`config.mk`:
```
export PLATFORM = ihp-sg13g2
export DESIGN_NAME = craps_ctrl
export DESIGN_NICKNAME = d
export VERILOG_FILES = /design/src/rtl/craps_pkg.sv /design/src/rtl/craps_judge.sv /design/src/rtl/craps_ctrl.sv
export SDC_FILE = /design/constraint.sdc
export NUM_CORES = 1
export LEC_CHECK = 0
export BUFFER_PORTS_ARGS = -buffer_cell sg13g2_buf_2
export CAP_MARGIN = 20
export CELL_PAD_IN_SITES_DETAIL_PLACEMENT = 0
export CELL_PAD_IN_SITES_GLOBAL_PLACEMENT = 1
export CORE_MARGIN = 18
export CORE_UTILIZATION = 46
export DETAILED_ROUTE_END_ITERATION = 6
export GPL_ROUTABILITY_DRIVEN = 1
export PLACE_DENSITY_LB_ADDON = 0.1
export SLEW_MARGIN = 20
export SYNTH_ARGS = -nofsm -noshare
export SYNTH_HDL_FRONTEND = slang
export SYNTH_SLANG_ARGS = --single-unit
```
`constraint.sdc`:
```
create_clock -name clk -period 2.47 [get_ports clk]
set_clock_uncertainty 0.1 [all_clocks]
set_input_delay 0.741 -clock clk [delete_from_list [all_inputs] [get_ports clk]]
set_output_delay 0.741 -clock clk [all_outputs]
set_load 0.005 [all_outputs]
```
`src/rtl/craps_pkg.sv`:
```
// Shared types and constants for the craps game controller.
// Purely declarative: no latency, no flow control.
package craps_pkg;

    typedef enum logic [2:0] {
        S_COMEOUT,
        S_POINT,
        S_WAIT,
        S_EVAL,
        S_WIN,
        S_LOSE
    } state_t;

    localparam int SUM_W = 4;
    localparam int DIE_W = 3;
    localparam int CNT_W = 8;
    localparam int LAT_W = 3;

    localparam logic [DIE_W-1:0] DIE_MIN = 3'd1;
    localparam logic [DIE_W-1:0] DIE_MAX = 3'd6;

    localparam logic [SUM_W-1:0] NATURAL_7  = 4'd7;
    localparam logic [SUM_W-1:0] NATURAL_11 = 4'd11;
    localparam logic [SUM_W-1:0] CRAPS_2    = 4'd2;
    localparam logic [SUM_W-1:0] CRAPS_3    = 4'd3;
    localparam logic [SUM_W-1:0] CRAPS_12   = 4'd12;

    localparam logic [CNT_W-1:0] CNT_MAX = 8'hFF;

    function automatic logic die_ok(input logic [DIE_W-1:0] d);
        return (d >= DIE_MIN) && (d <= DIE_MAX);
    endfunction

endpackage

```
`src/rtl/craps_judge.sv`:
```
// Combinational rule table: sums two faces and classifies the roll.
// Zero latency; no flow control, evaluated whenever the controller samples it.
module craps_judge
    import craps_pkg::*;
(
    input  logic [DIE_W-1:0] die_a,
    input  logic [DIE_W-1:0] die_b,
    input  logic [SUM_W-1:0] point,
    input  logic             comeout,
    output logic [SUM_W-1:0] sum,
    output logic             illegal,
    output logic             is_win,
    output logic             is_lose,
    output logic             set_point
);

    always_comb begin
        sum       = {1'b0, die_a} + {1'b0, die_b};
        illegal   = !die_ok(die_a) || !die_ok(die_b);
        is_win    = 1'b0;
        is_lose   = 1'b0;
        set_point = 1'b0;
        if (!illegal) begin
            if (comeout) begin
                if (sum == NATURAL_7 || sum == NATURAL_11) begin
                    is_win = 1'b1;
                end else if (sum == CRAPS_2 || sum == CRAPS_3 || sum == CRAPS_12) begin
                    is_lose = 1'b1;
                end else begin
                    set_point = 1'b1;
                end
            end else begin
                // Point match is tested before 7: a point can never be 7 anyway.
                if (sum == point) begin
                    is_win = 1'b1;
                end else if (sum == NATURAL_7) begin
                    is_lose = 1'b1;
                end
            end
        end
    end

endmodule

```
`src/rtl/craps_ctrl.sv`:
```
// Craps game controller: button edge -> roll strobe -> wait DIE_LAT -> judge dice.
// Result visible DIE_LAT+2 cycles after the press; presses during WAIT/EVAL are dropped.
// Optional win/loss statistics counters are built when CRAPS_STATS_EN is defined.
module craps_ctrl
    import craps_pkg::*;
#(
    parameter int DIE_LAT = 1
) (
    input  logic             clk,
    input  logic             reset,
    input  logic             btn,
    input  logic [DIE_W-1:0] die_a,
    input  logic [DIE_W-1:0] die_b,
    output logic             roll_req,
    output logic [SUM_W-1:0] sum,
    output logic [SUM_W-1:0] point,
    output logic             win,
    output logic             lose,
    output logic             die_err,
    output logic [CNT_W-1:0] roll_cnt,
    output logic [CNT_W-1:0] wins,
    output logic [CNT_W-1:0] losses
);

    // WAIT lasts DIE_LAT cycles, so the counter starts one below the latency.
    localparam logic [LAT_W-1:0] LAT_LOAD = LAT_W'(DIE_LAT - 1);

    state_t           r_state;
    state_t           w_state_nxt;
    logic             r_btn_q;
    logic             r_ret_comeout;
    logic             r_roll_req;
    logic             r_die_err;
    logic [LAT_W-1:0] r_lat_cnt;
    logic [SUM_W-1:0] r_sum;
    logic [SUM_W-1:0] r_point;
    logic [CNT_W-1:0] r_roll_cnt;

    logic             w_press;
    logic             w_roll_start;
    logic             w_new_game;
    logic             w_eval_ok;
    logic [SUM_W-1:0] w_sum;
    logic             w_illegal;
    logic             w_is_win;
    logic             w_is_lose;
    logic             w_set_point;

    assign w_press   = btn & ~r_btn_q;
    assign w_eval_ok = (r_state == S_EVAL) && !w_illegal;

    craps_judge u_judge (
        .die_a     (die_a),
        .die_b     (die_b),
        .point     (r_point),
        .comeout   (r_ret_comeout),
        .sum       (w_sum),
        .illegal   (w_illegal),
        .is_win    (w_is_win),
        .is_lose   (w_is_lose),
        .set_point (w_set_point)
    );

    always_ff @(posedge clk or negedge reset) begin
        if (!reset) begin
            r_state <= S_COMEOUT;
        end else begin
            r_state <= w_state_nxt;
        end
    end

    always_comb begin
        w_state_nxt  = r_state;
        w_roll_start = 1'b0;
        w_new_game   = 1'b0;
        case (r_state)
            S_COMEOUT, S_POINT: begin
                if (w_press) begin
                    w_state_nxt  = S_WAIT;
                    w_roll_start = 1'b1;
                end
            end
            S_WAIT: begin
                if (r_lat_cnt == '0) begin
                    w_state_nxt = S_EVAL;
                end
            end
            S_EVAL: begin
                if (w_illegal) begin
                    w_state_nxt = r_ret_comeout ? S_COMEOUT : S_POINT;
                end else if (w_is_win) begin
                    w_state_nxt = S_WIN;
                end else if (w_is_lose) begin
                    w_state_nxt = S_LOSE;
                end else begin
                    w_state_nxt = S_POINT;
                end
            end
            S_WIN, S_LOSE: begin
                if (w_press) begin
                    w_state_nxt = S_COMEOUT;
                    w_new_game  = 1'b1;
                end
            end
            default: begin
                w_state_nxt = S_COMEOUT;
            end
        endcase
    end

    always_ff @(posedge clk or negedge reset) begin
        if (!reset) begin
            r_btn_q       <= 1'b0;
            r_ret_comeout <= 1'b1;
            r_roll_req    <= 1'b0;
            r_die_err     <= 1'b0;
            r_lat_cnt     <= '0;
            r_sum         <= '0;
            r_point       <= '0;
            r_roll_cnt    <= '0;
        end else begin
            r_btn_q    <= btn;
            r_roll_req <= w_roll_start;
            r_die_err  <= (r_state == S_EVAL) && w_illegal;
            if (w_roll_start) begin
                r_ret_comeout <= (r_state == S_COMEOUT);
                r_lat_cnt     <= LAT_LOAD;
            end else if (r_state == S_WAIT && r_lat_cnt != '0) begin
                r_lat_cnt <= r_lat_cnt - LAT_W'(1);
            end
            if (w_eval_ok) begin
                r_sum <= w_sum;
                if (r_roll_cnt != CNT_MAX) begin
                    r_roll_cnt <= r_roll_cnt + CNT_W'(1);
                end
                if (w_set_point) begin
                    r_point <= w_sum;
                end
            end
            if (w_new_game) begin
                r_sum      <= '0;
                r_point    <= '0;
                r_roll_cnt <= '0;
            end
        end
    end

`ifdef CRAPS_STATS_EN
    logic [CNT_W-1:0] r_wins;
    logic [CNT_W-1:0] r_losses;

    // Entry to WIN/LOSE only ever happens from a legal EVAL, so count there.
    always_ff @(posedge clk or negedge reset) begin
        if (!reset) begin
            r_wins   <= '0;
            r_losses <= '0;
        end else begin
            if (w_eval_ok && w_is_win && r_wins != CNT_MAX) begin
                r_wins <= r_wins + CNT_W'(1);
            end
            if (w_eval_ok && w_is_lose && r_losses != CNT_MAX) begin
                r_losses <= r_losses + CNT_W'(1);
            end
        end
    end

    assign wins   = r_wins;
    assign losses = r_losses;
`else
    assign wins   = '0;
    assign losses = '0;
`endif

    assign roll_req = r_roll_req;
    assign sum      = r_sum;
    assign point    = r_point;
    assign win      = (r_state == S_WIN);
    assign lose     = (r_state == S_LOSE);
    assign die_err  = r_die_err;
    assign roll_cnt = r_roll_cnt;

endmodule
```
# == Word-level counts from Yosys, hierarchy flattened ==
# Index checks and enable logic that the tools add are counted.
# totals
regBits,26
input_bits,9
out_inout_bits,36
wordCells,92
# classes
addsub,3
n_lt_le_gt_ge,4
eq_ne,15
muxes,35
bitwise,2
n_reduce_logical,24
# op_table
operator,count
$mux 3,8
$mux 8,3
$mux 4,5
$mux 1,18
$pmux 3 s4,1
$add 8x1->8 const B,1
$eq 4x2->1 const B,2
$eq 4x4->1 const B,2
$ne 8x8->1 const B,1
$reduce_bool 2->1,4
$eq 3x2->1 const B,2
$eq 3x3->1 const B,2
$ge 3x1->1 const B,2
$le 3x3->1 const B,2
$logic_not 3->1,2
$ne 2x2->1 const B,3
$logic_and 1x1->1,5
$add 3x3->4,1
$eq 4x3->1 const B,1
$eq 4x4->1,1
$logic_or 1x1->1,4
$reduce_and 2->1,2
$reduce_or 2->1,2
$eq 3x1->1 const B,1
other kinds (6),8

# == Longest topological paths before layout ==
# Gate-level depths: netlist of run 1.
# depth
ltp_word,12
mapped_depth,7
mapped_depth_nobuf,5

# == Hierarchy ==
# Synthesis of run 1 repeated with hierarchy kept, for this count alone.
# hier_totals
cells_unflattened,192
hier_area_um2,2883.1
# modules_own_cells
mod,instances,cells_each,area_each_um2,seq_area_each_um2
craps_ctrl,1,140,2311.5,1273.7
craps_judge,1,52,571.5,0.0

# == Worst setup path before layout of run 1 ==
# No wires, ideal clock.
# synth_path
kind,input port to flip-flop
startpoint,input die_b[2]
endpoint,"register r_point[0], in the netlist point[0]"
setup_ps,122
arrival_time_ps,1547
required_time_ps,2248
slack_ps,701
cell_stages,6
n_path_buf,1
path_cell_list,buf_8 -> or2_2 -> o21ai_1 -> a221oi_1 -> o21ai_1 -> mux2_1
# synth_between
elab_chain_cells,10
elab_cells_between_ends,23
classes_between,add/sub: 1; order compare: 2; eq/ne: 5; mux: 4; reduce/logical: 11
# synth_lines
element,line,rtl
"start, declared",craps_ctrl.sv:13,"input logic [DIE_W-1:0] die_b,"
$add 3x3->4,craps_judge.sv:18,"sum = {1'b0, die_a} + {1'b0, die_b};"
$eq 4x2->1,craps_judge.sv:27,end else if (sum == CRAPS_2 || sum == CRAPS_3 || sum == CRAPS_12) begin
$logic_or 1x1->1 (2 in series),craps_judge.sv:27,
$mux 1,craps_judge.sv:27,
$mux 1,craps_judge.sv:25,if (sum == NATURAL_7 || sum == NATURAL_11) begin
$mux 1,craps_judge.sv:24,if (comeout) begin
$mux 1,craps_judge.sv:23,if (!illegal) begin
$reduce_bool 2->1 (no source line),--,
$reduce_and 2->1 (no source line) (*),--,
"end signal, assigned",craps_ctrl.sv:137,r_point <= w_sum;
"end, declared",craps_ctrl.sv:36,logic [SUM_W-1:0] r_point;
# Every way passes the cells marked *; elsewhere a longest branch is shown, timed or not.
# A chain may end at the register's enable or synchronous reset.

# == Worst setup path in the final report of run 1 ==
# layout_path
startpoint,input die_a[2]
endpoint,"register r_point[3], in the netlist point[3]"
# layout_between
elab_chain_cells,10
elab_cells_between_ends,26
classes_between,add/sub: 1; order compare: 2; eq/ne: 5; mux: 7; reduce/logical: 11
# layout_lines
element,line,rtl
"start, declared",craps_ctrl.sv:12,"input logic [DIE_W-1:0] die_a,"
$add 3x3->4,craps_judge.sv:18,
$eq 4x2->1,craps_judge.sv:27,
$logic_or 1x1->1 (2 in series),craps_judge.sv:27,
$mux 1,craps_judge.sv:27,
$mux 1,craps_judge.sv:25,
$mux 1,craps_judge.sv:24,
$mux 1,craps_judge.sv:23,
$reduce_bool 2->1 (no source line),--,
$reduce_and 2->1 (no source line),--,
# Several ways; a longest one is shown, not always the timed one. The select of a mux whose other input is x is not followed.

==> flow_summary.json, run 1 <==
{
  "n_antenna_cell": 0,
  "final.min_clock_period_ns": 1.893,
  "grt_pass1_vias": 1604,
  "finalSetupTns_ns": 0,
  "io_pins": 45,
  "wl_metal2_um": 3202,
  "cts_setup_buffers": 0,
  "slew_headroom_pct": 86.64,
  "synth_warnings": 1,
  "cts_buffers": 5,
  "p_leak_nw": 207.6,
  "postPlaceCellArea_um2": 3369,
  "vias": 1531,
  "hold_viol": 0,
  "synth_top_area_share_pct": 39.84,
  "syn_to_final_growth_pct": 8.002,
  "fillers": 400,
  "clockBufferDepth": 2,
  "num_rows": 21,
  "cts_hold_buf": 0,
  "dr_wl_metal3_um": 2600,
  "setup_viol": 0,
  "status": "finished, final reports clean",
  "yosysMostFrequentCell": "dfrbpq_1",
  "syn_inst": 215,
  "root_buffer": "buf_4",
  "worst_slew_pin_slew_ns": 0.3350,
  "powerDensity_nw_per_um2": 411.8,
  "drt-vias-per-instance": 6.075,
  "seq_area_um2": 1274,
  "grt_overflow": 0,
  "synthTopCellsByCount": "26 x dfrbpq_1, 20 x nand2_1, 17 x nor2_1",
  "wire_per_inst_um": 23.46,
  "cts_resized": 0,
  "synthTopCellsByArea": "dfrbpq_1 40%, mux2_1 4.5%, nand2_1 4.5%",
  "drv_fanout": 0,
  "grt_pass1_wl_um": 9828,
  "n_tap_cell": 0,
  "vdd_drop_max_mv": 2.364,
  "avgSynthCellArea_um2": 14.87,
  "drv_slew": 0,
  "synth_ff_type": "dfrbpq_1",
  "grt_max_degree": 9,
  "crit_fanout": 8,
  "die_x_um": 119.4,
  "synth_area_um2": 3197,
  "final_antenna_net_count": 0,
  "track_usage_pct": 6.052,
  "first_pass_iters": 4,
  "die_h_um": 119.4,
  "maxCapViolCount": 0,
  "antenna_found_initial": 0,
  "die_area_um2": 14250,
  "critPathCaptureType": "register",
  "clock_latency_ns": 0.20,
  "cp_data_arrival_time_ns": 1.87,
  "wl_metal4_um": 110,
  "synth-seq-area-share_pct": 39.84,
  "cts_tree": "done",
  "clkSinkCount": 26,
  "required_ns": 2.45,
  "multi_input_area_um2": 1597,
  "finalNetCount": 261,
  "h-tree-depth": 2,
  "drc_errors": 0,
  "worstSetupPathType": "input pin to register",
  "synth.distinct_cells": 34,
  "port_buffers": 28,
  "period_share_pct": 76.64,
  "hpwl_um": 4800,
  "total_power_w": 0.001422,
  "core_um2": 6592,
  "synth_seq_cells": 26,
  "yosys.area.top_type": "dfrbpq_1",
  "finish.instance_area_um2": 3453,
  "drt-initial-drc-count": 95,
  "max_freq_mhz": 528.2,
  "cp-start-kind": "input pin",
  "place.gp.congestion": 0.5701,
  "hold_path.class": "register to register",
  "drive_gt1_share_pct": 15.08,
  "rsz0062_at_grt": "false",
  "clkTransAtPathRegs_ns": 0.05,
  "wl_um": 5913,
  "start_util_pct": 48.50
}
==> cells in the final DEF, fill, tap and decap left out, types with 5 or more instances in the layout <==
master,Yosys,routed
a21oi_1,10,10
and2_1,9,9
buf_1,16,11
buf_2,2,28
buf_4,3,5
dfrbpq_1,26,26
inv_1,9,11
mux2_1,8,8
nand2_1,20,20
nand2b_1,9,9
nand3_1,8,8
nor2_1,17,17
nor3_1,10,10
o21ai_1,16,16
tielo,1,16
xor2_1,5,5
==> sequential cells by signal, indices dropped and copies added, names as in the netlist <==
register	cells
point	4
die_err	1
roll_req	1
roll_cnt	8
r_ret_comeout	1
r_lat_cnt	3
r_btn_q	1
sum	4
r_state	3
==> layer usage <==
metal   vias up  share of wire, %  track usage [%]
Metal1      806                 -                -
Metal2      688                54            15.60
Metal3       37                44            9.352
Metal4        0               1.9                0
Metal5        -                 0                0
==> where the power goes <==
group	switching, W	total, W	internal (W)
Sequential	0.0000936	0.000858	0.000765
Clock	0.0000904	0.000168	0.0000773
Combinational	0.000184	0.000396	0.000212
Total	0.000368	0.00142	0.00105
==> worst max-delay path: stages <==
cell and delay [ns]:
buf_2 0.08, buf_1 0.14, or2_2 0.19, o21ai_1 0.11
a21oi_1 0.12, o21ai_1 0.28, mux2_1 0.23
==> stage by stage <==
step	instances	setup WS (ns)	util, %	hold WS [ns]
after floorplan	230	0.7008	-	0.1754
after global routing	252	0.5013	52.38	0.2173
after detailed placement	245	0.3624	51.11	0.1906
after CTS	252	0.5811	52.38	0.2039
after global placement	245	0.4230	51.11	0.1870
final	252	0.5769	52.38	0.2048
==> worst paths after layout <==
kind                                 start           end  slack [ns]  cells after the start
worst min-delay path                sum[3]        sum[3]        0.20                      2
max in group asynchronous            reset  r_lat_cnt[1]        1.33                      2
min in group asynchronous            reset      point[1]        0.65                      1
worst max-delay path              die_a[2]      point[3]        0.58                      7
worst max register to register  r_state[1]   roll_cnt[4]        1.12                      5
worst min register to register      sum[3]        sum[3]        0.20                      2
==> cell type report <==
type	count	area share [%]
tie	16	3.363
timing repair buffer	39	9.669
inverter	9	1.419
sequential	26	36.89
multi-input combinational	155	46.24
clock buffer	5	2.102
clock inverter	2	0.3153
==> logic make-up after synthesis <==
family | share of synthesized area (%)
XOR/XNOR | 4.086
buffers and inverters | 9.989
AND/OR/NAND/NOR | 30.65
other | 0.2270
AO/OA/AOI/OAI | 10.67
flip-flops | 39.84
multiplexers | 4.540
(Power assumes the default switching activity.)
==> run 2: changes to the inputs <==
--- a/config.mk
+++ b/config.mk
@@ -10,7 +10,7 @@
 export CELL_PAD_IN_SITES_DETAIL_PLACEMENT = 0
 export CELL_PAD_IN_SITES_GLOBAL_PLACEMENT = 1
 export CORE_MARGIN = 18
-export CORE_UTILIZATION = 46
+export CORE_UTILIZATION = 42
 export DETAILED_ROUTE_END_ITERATION = 6
 export GPL_ROUTABILITY_DRIVEN = 1
 export PLACE_DENSITY_LB_ADDON = 0.1
==> constraint.sdc (replaced) <==
create_clock -name clk -period 1.8 [get_ports clk]
set_clock_uncertainty 0.1 [all_clocks]
set_input_delay 0.54 -clock clk [delete_from_list [all_inputs] [get_ports clk]]
set_output_delay 0.54 -clock clk [all_outputs]
set_load 0.005 [all_outputs]
==> run 2 against run 1 <==
Via count is 0.20% lower. Total power is 38% higher. Combinational power is 40% higher. Highest routed layer unchanged. Sequential cell count stayed put. Cell area is 2.5% higher. Critical endpoint unchanged. Non-clock buffer count is 9 higher.
==> flow_summary.json, run 2 (synthesized netlist as in run 1, its figures left out) <==
{
  "status": "finished, final reports clean",
  "wire_per_inst_um": 22.95,
  "largest_reg_flops": 8,
  "clock_latency_ns": 0.19,
  "drive_gt1_share_pct": 15.71,
  "dp.cells": 254,
  "cts_tree": "done",
  "clkSinkCount": 26,
  "io_pins": 45,
  "cts_hold_buf": 0,
  "grt_max_degree": 9,
  "critPathCaptureType": "register",
  "fin_ws_ns": 0.1506,
  "setup_viol": 0,
  "cts_buffers": 5,
  "clockBufferDepth": 2,
  "finalNonFillerCells": 261,
  "finalNetCount": 270,
  "h-tree-depth": 2,
  "multi_input_area_um2": 1597,
  "metal2_usage_pct": 13.63,
  "die_area_um2": 15190,
  "hold_viol": 0,
  "drv_fanout": 0,
  "drc_errors": 0,
  "cts_setup_buffers": 0,
  "syn_to_final_growth_pct": 10.67,
  "finish.instance_area_um2": 3538,
  "root_buffer": "buf_4",
  "drt-vias-per-instance": 5.854,
  "powerDensity_nw_per_um2": 554.5,
  "required_ns": 1.78,
  "final_cell_mix": "30 x buf_2, 26 x dfrbpq_1, 20 x nand2_1, 17 x nor2_1, 17 x buf_1",
  "rsz0062_at_grt": "false",
  "drv_slew": 0,
  "grt.busiest_layer": "Metal2",
  "grt_pass1_vias": 1580,
  "vdd_drop_max_mv": 2.556,
  "start_util_pct": 44.25,
  "first_pass_iters": 4,
  "n_antenna_cell": 0,
  "worstSetupPathType": "input pin to register",
  "port_buffers": 28,
  "maxCapViolCount": 0,
  "metal4_usage_pct": 0,
  "place.gp.congestion": 0.5680,
  "cp-start-kind": "input pin",
  "total_power_w": 0.001962,
  "crit_fanout": 5,
  "grt_overflow": 0,
  "vias": 1528,
  "die_h_um": 123.2,
  "hpwl_um": 4835,
  "cts_resized": 0,
  "seq_area_um2": 1274,
  "track_usage_pct": 5.467,
  "num_rows": 22,
  "final.min_clock_period_ns": 1.649,
  "clkTransAtPathRegs_ns": 0.05,
  "hold_path.class": "register to register",
  "use_metal3_pct": 8.834,
  "core_um2": 7225,
  "p_leak_nw": 245.0,
  "max_freq_mhz": 606.3,
  "die_x_um": 123.2,
  "pre_cts_slack_ns": -0.03767,
  "cp_data_arrival_time_ns": 1.63,
  "grt_pass1_wl_um": 9597,
  "fillers": 434,
  "wl_um": 5991,
  "layout_commonest_cell": "buf_2",
  "worst_slew_pin_slew_ns": 0.2765,
  "period_share_pct": 91.63,
  "antenna_found_initial": 0,
  "slew_headroom_pct": 88.97,
  "postPlaceCellArea_um2": 3455,
  "final_antenna_net_count": 0,
  "post-route-util_pct": 48.97,
  "n_tap_cell": 0,
  "drt-initial-drc-count": 89
}
-- run 2: final timing paths --
kind | start | endpoint | slack, ns | depth (start not counted)
worst max-delay path | die_a[1] | point[3] | 0.15 | 7
worst min-delay path | sum[1] | sum[1] | 0.20 | 2
worst min register to register | sum[1] | sum[1] | 0.20 | 2
max in group asynchronous | reset | sum[0] | 0.81 | 2
min in group asynchronous | reset | r_state[2] | 0.49 | 1
worst max register to register | r_state[1] | point[3] | 0.46 | 5
-- run 2: final cells by class --
| type | instances | share of cell area [%] |
|---|---|---|
| tie cells | 16 | 3.282 |
| inverters | 9 | 1.385 |
| clock buffers | 5 | 2.051 |
| flip-flops and latches | 26 | 36.00 |
| repair buffers | 48 | 11.85 |
| clock inverters | 2 | 0.3077 |
| multi-input cells | 155 | 45.13 |
-- run 2: report_power, final --
group / internal, W / switching, W
registers: 0.00105 / 0.000133
logic: 0.000299 / 0.000255
clock network: 0.000106 / 0.000120
-- run 2: critical path, cell delays in order --
cell and delay (ns):
buf_2 0.08, buf_1 0.13, nand3_1 0.12, o21ai_1 0.14, a221oi_1 0.13, o21ai_1 0.27, mux2_1 0.23
-- run 2: metrics by stage --
| stage | TNS (ns) | hold slack [ns] |
|---|---|---|
| 4_1_cts | 0 | 0.2038 |
| 5_1_grt | 0 | 0.2241 |
| 3_5_place_dp | -0.1369 | 0.1893 |
| 2_1_floorplan | 0 | 0.1754 |
| 3_3_place_gp | 0 | 0.1853 |
| 6_report | 0 | 0.2003 |
-- run 2: metal layers --
metal / share of wire [%] / wire, um
Metal4: 1.5 / 92
Metal3: 44 / 2643
Metal5: 0 / 0
Metal2: 54 / 3255
